[config.mk]
export PLATFORM = asap7
export DESIGN_NAME = frame_src_arbiter
export DESIGN_NICKNAME = d
export VERILOG_FILES = /design/src/rtl/frame_arb_pkg.sv /design/src/rtl/rr_pick.sv /design/src/rtl/frame_src_arbiter.sv
export SDC_FILE = /design/constraint.sdc
export NUM_CORES = 1
export LEC_CHECK = 0
export ABC_CLOCK_PERIOD_IN_PS = 300
export BUFFER_PORTS_ARGS = -buffer_cell BUFx2_ASAP7_75t_R
export CORE_MARGIN = 1.2
export CORE_UTILIZATION = 42
export CORNER = BC
export CTS_BUF_LIST = BUFx2_ASAP7_75t_R
export DETAILED_ROUTE_END_ITERATION = 8
export HOLD_SLACK_MARGIN = 10.0
export PLACE_DENSITY = 0.65
export SYNTH_ARGS = -nofsm -noshare
export SYNTH_HDL_FRONTEND = slang
export SYNTH_HIERARCHICAL = 1
export SYNTH_MINIMUM_KEEP_SIZE = 0
export SYNTH_SLANG_ARGS = --single-unit
[constraint.sdc]
# times in ps, capacitances in fF
create_clock -name CLK -period 300 [get_ports CLK]
set_input_delay 60 -clock CLK [delete_from_list [all_inputs] [get_ports CLK]]
set_output_delay 60 -clock CLK [all_outputs]
set_load 1 [all_outputs]
[src/rtl/frame_arb_pkg.sv]
// Shared state codes and constants for the frame source arbiter.
package frame_arb_pkg;

  typedef enum logic [2:0] {
    ST_IDLE      = 3'd0,
    ST_GRANT     = 3'd1,
    ST_WAIT_ACK  = 3'd2,
    ST_STREAM    = 3'd3,
    ST_WAIT_DONE = 3'd4,
    ST_GAP       = 3'd5
  } arb_state_t;

  localparam logic [3:0] FRM_IDLE = 4'b0000;

  function automatic int wrap_inc(input int v, input int n);
    return (v + 1 >= n) ? 0 : v + 1;
  endfunction

endpackage

[src/rtl/rr_pick.sv]
// Round-robin priority encoder: first set request at or after ptr, wrapping.
// Purely combinational; any=0 leaves idx at 0.
module rr_pick #(
  parameter int NREQ = 4,
  parameter int IW   = $clog2(NREQ)
) (
  input  logic [NREQ-1:0] req,
  input  logic [IW-1:0]   ptr,
  output logic [IW-1:0]   idx,
  output logic            any
);

  // Scan downwards so the lowest rotated offset is the last (winning) assignment.
  always_comb begin
    idx = '0;
    any = 1'b0;
    for (int i = NREQ - 1; i >= 0; i--) begin
      if (req[(int'(ptr) + i) % NREQ]) begin
        idx = IW'((int'(ptr) + i) % NREQ);
        any = 1'b1;
      end
    end
  end

endmodule

[src/rtl/frame_src_arbiter.sv]
// Round-robin share of one frame processor among NREQ sources: grant, header VALID,
// TX_ACK-triggered pop of LEN words, wait for processor Idle, then an enforced gap.
module frame_src_arbiter
  import frame_arb_pkg::*;
#(
  parameter int NREQ    = 4,
  parameter int LEN_W   = 12,
  parameter int GAP     = 8,
  parameter int ACK_TMO = 64
) (
  input  logic                    CLK,
  input  logic                    RST,
  input  logic [NREQ-1:0]         REQ,
  input  logic [NREQ*LEN_W-1:0]   LEN,
  output logic [NREQ-1:0]         GNT,
  output logic [$clog2(NREQ)-1:0] MUX_SEL,
  output logic                    RD_EN,
  output logic                    VALID,
  input  logic                    TX_ACK,
  input  logic [3:0]              FRM_STATE,
  output logic                    BUSY,
  output logic                    TMO_ERR,
  output logic [2:0]              ARB_STATE
);

  localparam int SW = $clog2(NREQ);
  localparam int TW = $clog2(ACK_TMO + 1);
  localparam int GW = $clog2(GAP + 1);

  arb_state_t       r_state, w_state;
  logic [NREQ-1:0]  r_gnt, w_gnt;
  logic [SW-1:0]    r_sel, w_sel;
  logic [SW-1:0]    r_ptr, w_ptr;
  logic             r_rd_en, w_rd_en;
  logic             r_valid, w_valid;
  logic             r_busy;
  logic             r_tmo_err, w_tmo_err;
  logic [LEN_W-1:0] r_cnt, w_cnt;
  logic [TW-1:0]    r_tcnt, w_tcnt;
  logic [GW-1:0]    r_gcnt, w_gcnt;
  logic [SW-1:0]    w_pick;
  logic             w_any;

  rr_pick #(.NREQ(NREQ), .IW(SW)) u_pick (
    .req (REQ),
    .ptr (r_ptr),
    .idx (w_pick),
    .any (w_any)
  );

  always_ff @(posedge CLK or posedge RST) begin
    if (RST) begin
      r_state <= ST_IDLE;
    end else begin
      r_state <= w_state;
    end
  end

  always_comb begin
    w_state   = r_state;
    w_gnt     = r_gnt;
    w_sel     = r_sel;
    w_ptr     = r_ptr;
    w_rd_en   = 1'b0;
    w_valid   = r_valid;
    w_tmo_err = 1'b0;
    w_cnt     = r_cnt;
    w_tcnt    = r_tcnt;
    w_gcnt    = r_gcnt;
    unique case (r_state)
      ST_IDLE: begin
        if (w_any) begin
          w_state = ST_GRANT;
          w_sel   = w_pick;
          w_gnt   = {{(NREQ-1){1'b0}}, 1'b1} << w_pick;
          w_cnt   = LEN[w_pick*LEN_W +: LEN_W];
        end
      end
      ST_GRANT: begin
        w_valid = 1'b1;
        w_tcnt  = '0;
        w_state = ST_WAIT_ACK;
      end
      ST_WAIT_ACK: begin
        // An ack in the final allowed cycle still beats the timeout.
        if (TX_ACK) begin
          if (r_cnt != '0) begin
            w_state = ST_STREAM;
            w_rd_en = 1'b1;
          end else begin
            w_state = ST_WAIT_DONE;
            w_valid = 1'b0;
          end
        end else if (r_tcnt >= TW'(ACK_TMO - 1)) begin
          w_tmo_err = 1'b1;
          w_valid   = 1'b0;
          w_gnt     = '0;
          w_state   = ST_WAIT_DONE;
        end else begin
          w_tcnt = r_tcnt + 1'b1;
        end
      end
      ST_STREAM: begin
        if (r_cnt != '0) w_cnt = r_cnt - 1'b1;
        if (r_cnt <= LEN_W'(1)) begin
          w_state = ST_WAIT_DONE;
          w_valid = 1'b0;
        end else begin
          w_rd_en = 1'b1;
        end
      end
      ST_WAIT_DONE: begin
        if (FRM_STATE == FRM_IDLE) begin
          w_gnt   = '0;
          w_ptr   = SW'(wrap_inc(int'(r_sel), NREQ));
          w_gcnt  = GW'(GAP);
          w_state = ST_GAP;
        end
      end
      ST_GAP: begin
        if (r_gcnt <= GW'(1)) w_state = ST_IDLE;
        else                  w_gcnt  = r_gcnt - 1'b1;
      end
      default: w_state = ST_IDLE;
    endcase
  end

  always_ff @(posedge CLK or posedge RST) begin
    if (RST) begin
      r_gnt     <= '0;
      r_sel     <= '0;
      r_ptr     <= '0;
      r_rd_en   <= 1'b0;
      r_valid   <= 1'b0;
      r_busy    <= 1'b0;
      r_tmo_err <= 1'b0;
      r_cnt     <= '0;
      r_tcnt    <= '0;
      r_gcnt    <= '0;
    end else begin
      r_gnt     <= w_gnt;
      r_sel     <= w_sel;
      r_ptr     <= w_ptr;
      r_rd_en   <= w_rd_en;
      r_valid   <= w_valid;
      r_busy    <= (w_state != ST_IDLE);
      r_tmo_err <= w_tmo_err;
      r_cnt     <= w_cnt;
      r_tcnt    <= w_tcnt;
      r_gcnt    <= w_gcnt;
    end
  end

  assign GNT       = r_gnt;
  assign MUX_SEL   = r_sel;
  assign RD_EN     = r_rd_en;
  assign VALID     = r_valid;
  assign BUSY      = r_busy;
  assign TMO_ERR   = r_tmo_err;
  assign ARB_STATE = r_state;

endmodule

==> results.json, run 1 <==
{
  "grt_pass1_vias": 3242,
  "start_util_pct": 43.52,
  "cts_buffers": 5,
  "power.density_nw_per_um2": 24340,
  "clkLatencyLatePin_ps": 42,
  "dp_hpwl_um": 696.7,
  "vias_per_cell": 6.625,
  "hold_viol": 0,
  "tightest_slew_ps": 106.5,
  "ctsHoldBuffers": 0,
  "fin_crit_sh_pct": 86.46,
  "fin_skew_ps": 4.741,
  "min_path_type": "reg2reg",
  "synth-main-ff-cell": "DFFASRHQNx1",
  "die-area_um2": 153.9,
  "cts.sinks": 38,
  "syn-instance-count": 335,
  "fmax_ghz": 3.855,
  "dp.cells": 502,
  "grt_pass1_wl_um": 1482,
  "startpoint_type": "flip-flop",
  "finalNetCount": 496,
  "synthToLayoutAreaGrowth_pct": 19.32,
  "synth.top_cell.area_share_pct": 34.27,
  "clockRootBuffer": "BUFx2",
  "drive_gt1_share_pct": 36.30,
  "setup_viol": 0,
  "hold-worst-slack_ps": 38.65,
  "yosys-top-cells-area": "DFFASRHQNx1, NAND2x1, OAI21x1",
  "cts_tree": "done",
  "place_congestion": 0.5431,
  "wirelength_um": 893,
  "syn_area_per_cell_um2": 0.1255,
  "drc": 0,
  "cts.clk_slew.worst_paths_ps": 29,
  "worstPathMaxFanout": 36,
  "wl_per_cell_um": 1.751,
  "fin_setup_tns_ps": 0,
  "leakagePower_nw": 25.27,
  "synth-seq-cells": 38,
  "clock_path_buffers": 2,
  "cts_resized": 0,
  "arrival_ps": 287,
  "core_area_um2": 96.58,
  "pin_count": 72,
  "synth_common_cells": "INVx1, DFFASRHQNx1, NAND2x1, AO21x1, AND2x2",
  "period_minus_slack_ps": 259.4,
  "path_class": "reg2reg",
  "grt-ovfl-total": 0,
  "final_cell_area_um2": 50.16,
  "placed_area_um2": 49.59,
  "drv_cap": 0,
  "synth_top_area_cell": "DFFASRHQNx1",
  "first_pass_iters": 3,
  "via_count": 3379,
  "cts.htree.levels": 2,
  "ys_seq_area_share_pct": 34.27,
  "antenna_left": 0,
  "async_flop_share_pct": 100.0,
  "ys_warn_count": 33,
  "grt_max_degree": 39,
  "fp.dieH_um": 12.40,
  "fp.dieW_um": 12.40,
  "ir_drop_uv": 4874,
  "finalNonFillerCells": 510,
  "port-buffer-count": 71,
  "synth.distinct_cells": 37,
  "cp.required_ps": 328,
  "drt_iter0_drc": 43,
  "synth_area_um2": 42.03,
  "rsz0062_at_grt": "no",
  "drv_slew": 0,
  "rows": 36,
  "status": "completed",
  "yosysMostFrequentCell": "INVx1",
  "cp-end-kind": "flip-flop",
  "relSlewSlack_pct": 66.71,
  "cts_setup_buffers": 0,
  "fill_cells": 574,
  "grt_use_total_pct": 7.308,
  "num_antenna_cells": 0
}
[power breakdown]
group | leakage (nW) | switching, mW | total [mW] | internal, mW
Combinational | 20.6 | 0.370 | 0.720 | 0.349
Clock | 0.348 | 0.0694 | 0.0969 | 0.0275
Sequential | 4.36 | 0.111 | 0.404 | 0.294
Total | 25.3 | 0.550 | 1.22 | 0.671
[area by class of cell]
type | instances | area, um2 | area share, %
multi-input combinational | 230 | 23.49 | 46.83
tap | 72 | 2.100 | 4.186
tie | 38 | 1.662 | 3.314
inverter | 47 | 2.172 | 4.331
clock buffer | 5 | 0.3645 | 0.7267
timing repair buffer | 77 | 5.759 | 11.48
clock inverter | 3 | 0.2041 | 0.4070
sequential | 38 | 14.41 | 28.72
[per-layer routing]
layer / global-route usage, % / wire, um
M7: 0 / 0
M6: 0 / 0
M5: 2.216 / 34
M4: 3.512 / 110
M3: 14.00 / 413
M2: 16.22 / 334
[sequential cells by signal (all words and copies together), names as in the netlist]
register,cells
BUSY,1
r_gcnt,4
VALID,1
TMO_ERR,1
RD_EN,1
r_cnt,12
ARB_STATE,3
r_ptr,2
GNT,4
r_tcnt,7
MUX_SEL,2
[critical path, cell delays in order, from the launching register on]
cell	delay [ps]
DFFASRHQNx1	49
INVx1	21
AO21x1	23
AOI21x1	9
OA22x2	18
BUFx3	36
OR2x2	25
OA211x2	19
AOI211x1	11
OA21x2	22
OAI22x1	8
[path summary, 6_finish.rpt]
| kind | depth (start not counted) | endpoint | slack (ps) | from |
|---|---|---|---|---|
| setup / recovery | 10 | r_cnt[7]$_DFFE_PP0P_ | 41 | r_ptr[1]$_DFFE_PP0P_ |
| hold / removal | 1 | GNT[1]$_DFFE_PP0P_ | 39 | GNT[1]$_DFFE_PP0P_ |
| setup reg to reg | 10 | r_cnt[7]$_DFFE_PP0P_ | 41 | r_ptr[1]$_DFFE_PP0P_ |
| hold reg to reg | 1 | GNT[1]$_DFFE_PP0P_ | 39 | GNT[1]$_DFFE_PP0P_ |
| max in group asynchronous | 3 | ARB_STATE[0]$_DFF_PP0_ | 233 | RST |
| min in group asynchronous | 3 | GNT[1]$_DFFE_PP0P_ | 45 | RST |
[layout by cell type (no fill, tap or decap), types with 5 or more instances in the layout]
master	netlist	final
OR3x1	14	14
BUFx2	10	76
OA211x2	15	15
AO21x1	27	27
AOI22x1	7	7
OA21x2	18	18
TIEHIx1	1	38
AND3x1	20	20
OR4x1	5	5
NAND2x1	30	30
AOI21x1	7	7
OAI21x1	22	22
DFFASRHQNx1	38	38
INVx1	43	43
BUFx3	1	5
AND4x1	6	6
AND2x2	23	23
AO32x1	6	6
NOR2x1	6	6
OR2x2	8	8
[logic make-up after synthesis]
kind of cell	Yosys count	synth area share (%)
other	1	0.1041
AND/OR/NAND/NOR	120	26.57
AO/OA/AOI/OAI	109	28.93
buffers and inverters	66	9.747
XOR/XNOR	1	0.3815
flip-flops	38	34.27
[per-stage QoR]
step                      worst slack [ps]  total power, mW  util (%)
after floorplan                      50.18            1.056         -
after global placement               41.76            1.126     51.34
after detailed placement             37.87            1.131     51.34
after CTS                            40.57            1.225     51.93
after global routing                 27.75            1.275     51.93
final                                40.63            1.221     51.93
Note: power is estimated with default switching activity, not from simulation.
==> inputs of run 2 (changes only) <==
Settings changed: CORE_UTILIZATION 42 to 35, PLACE_DENSITY 0.65 to not set.
==> run 2 against run 1 <==
Effect of this change:
- sequential share of layout area fell by 0.22 points
- clock-buffer cell count did not move
- final area rose by 0.78%
- critical path type unchanged
- critical endpoint unchanged
==> results.json, run 2 (synthesized netlist as in run 1, its figures left out) <==
{
  "status": "completed",
  "synthToLayoutAreaGrowth_pct": 20.26,
  "fin_crit_sh_pct": 84.61,
  "grt_pass1_vias": 3130,
  "r2r_slack_ps": 46,
  "ctsHoldBuffers": 0,
  "dp.cells": 512,
  "worstPathCellList": "INVx1 > AO21x1 > AOI21x1 > OA22x2 > INVx1 > OA211x2 > AOI211x1 > OA21x2 > OAI22x1",
  "place_congestion": 0.5471,
  "cts.sinks": 38,
  "hold-worst-slack_ps": 39.20,
  "hold_viol": 0,
  "drc": 0,
  "grt_pass1_wl_um": 1491,
  "regMostFlops": "r_cnt",
  "fp.dieW_um": 13.36,
  "min_path_type": "reg2reg",
  "layout_common_cells": "BUFx2, INVx1, DFFASRHQNx1, TIEHIx1, NAND2x1",
  "rsz0062_at_grt": "no",
  "fill_cells": 644,
  "rr_worst_depth": 9,
  "total_power_mw": 1.222,
  "drt_iter0_drc": 53,
  "cpMostUsedCell": "INVx1",
  "path_class": "reg2reg",
  "finalNetCount": 498,
  "critical_path.top_delay_family": "compound AO/OA/AOI/OAI gates",
  "fin_skew_ps": 4.324,
  "wirelength_um": 919,
  "drv_slew": 0,
  "wl_per_cell_um": 1.767,
  "clockRootBuffer": "BUFx2",
  "cts_buffers": 5,
  "pin_count": 72,
  "cts.htree.levels": 2,
  "multi_input_area_um2": 23.49,
  "arrival_ps": 281,
  "vias_per_cell": 6.412,
  "clkLatencyLatePin_ps": 41,
  "cts.clk_slew.worst_paths_ps": 30,
  "port-buffer-count": 71,
  "clock_path_buffers": 2,
  "ir_drop_uv": 5055,
  "min_to": "GNT[0]$_DFFE_PP0P_",
  "mostFrequentLayoutCell": "BUFx2",
  "drv_cap": 0,
  "timing.rr.start": "r_ptr[1]$_DFFE_PP0P_",
  "grt_max_degree": 23,
  "via_count": 3334,
  "cts_setup_buffers": 0,
  "fin_util_pct": 42.91,
  "core_area_um2": 117.8,
  "largest_reg_flops": 12,
  "first_pass_iters": 4,
  "r2r_end": "r_cnt[7]$_DFFE_PP0P_",
  "crit_slowest_cell": "DFFASRHQNx1",
  "dp_hpwl_um": 730.5,
  "cp-end-kind": "flip-flop",
  "startpoint_type": "flip-flop",
  "die-area_um2": 178.4,
  "start_util_pct": 35.68,
  "antenna_left": 0,
  "min-delay-start": "GNT[0]$_DFFE_PP0P_",
  "leakagePower_nw": 25.39,
  "tightest_slew_ps": 110.8,
  "cp.required_ps": 327,
  "grt_use_total_pct": 6.307,
  "seq_area_um2": 14.41,
  "crit_path_max_incr_delay_ps": 50,
  "drive_gt1_share_pct": 36.59,
  "cp.buffers_inverters": 2,
  "grt-ovfl-total": 0,
  "fmax_ghz": 3.940,
  "power.density_nw_per_um2": 24180,
  "finalNonFillerCells": 520,
  "worstPathMaxFanout": 15,
  "fp.dieH_um": 13.36,
  "top_regs": "r_cnt x12, r_tcnt x7",
  "cts_tree": "done",
  "num_antenna_cells": 0,
  "period_minus_slack_ps": 253.8,
  "relSlewSlack_pct": 65.37,
  "hold_depth": 1,
  "rows": 40,
  "cts_resized": 0,
  "setup_viol": 0,
  "fin_setup_tns_ps": 0
}
## run 2: cell types whose count changed in the layout (fill, tap and decap cells not counted), sizes merged
cell / before / now
BUF: 82 / 84
## run 2: routing by layer
layer	GRT usage [%]	vias up	wire length, um
M4	2.952	35	92
M3	11.90	166	422
M6	0	0	0
M2	13.97	1796	365
M7	0	-	0
M5	2.193	2	39
M1	-	1335	-
## run 2: report_power, final
group	switching, mW	leakage, nW	total (mW)	internal [mW]
Sequential	0.110	4.36	0.404	0.294
Combinational	0.370	20.6	0.718	0.348
Clock	0.0716	0.397	0.101	0.0294
Total	0.551	25.4	1.22	0.671
## run 2: worst max path at each step
stage | start | to | slack, ps | cells past startpoint
finish | r_ptr[1]$_DFFE_PP0P_ | r_cnt[7]$_DFFE_PP0P_ | 46 | 9
global route | r_ptr[1]$_DFFE_PP0P_ | r_cnt[7]$_DFFE_PP0P_ | 34 | 9
CTS | r_ptr[1]$_DFFE_PP0P_ | r_cnt[7]$_DFFE_PP0P_ | 47 | 9
detailed placement | REQ[0] | r_cnt[7]$_DFFE_PP0P_ | 44 | 9
global placement | REQ[0] | r_cnt[7]$_DFFE_PP0P_ | 47 | 9
floorplan | r_ptr[1]$_DFFE_PP0P_ | r_cnt[3]$_DFFE_PP0P_ | 50 | 11
## run 2: layout make-up
class	count	share of cell area, %
well taps	80	4.615
clock inverters	3	0.4903
clock buffers	5	0.7211
flip-flops and latches	38	28.50
multi-input cells	230	46.47
tie cells	38	3.288
repair buffers	79	11.62
inverters	47	4.298
## run 2: per-stage QoR
step                instance area, um2  worst slack, ps
floorplan                        43.65            50.18
global route                     50.55            34.49
global placement                 49.94            46.73
detailed placement               49.94            44.33
finish                           50.55            46.16
CTS                              50.55            46.97
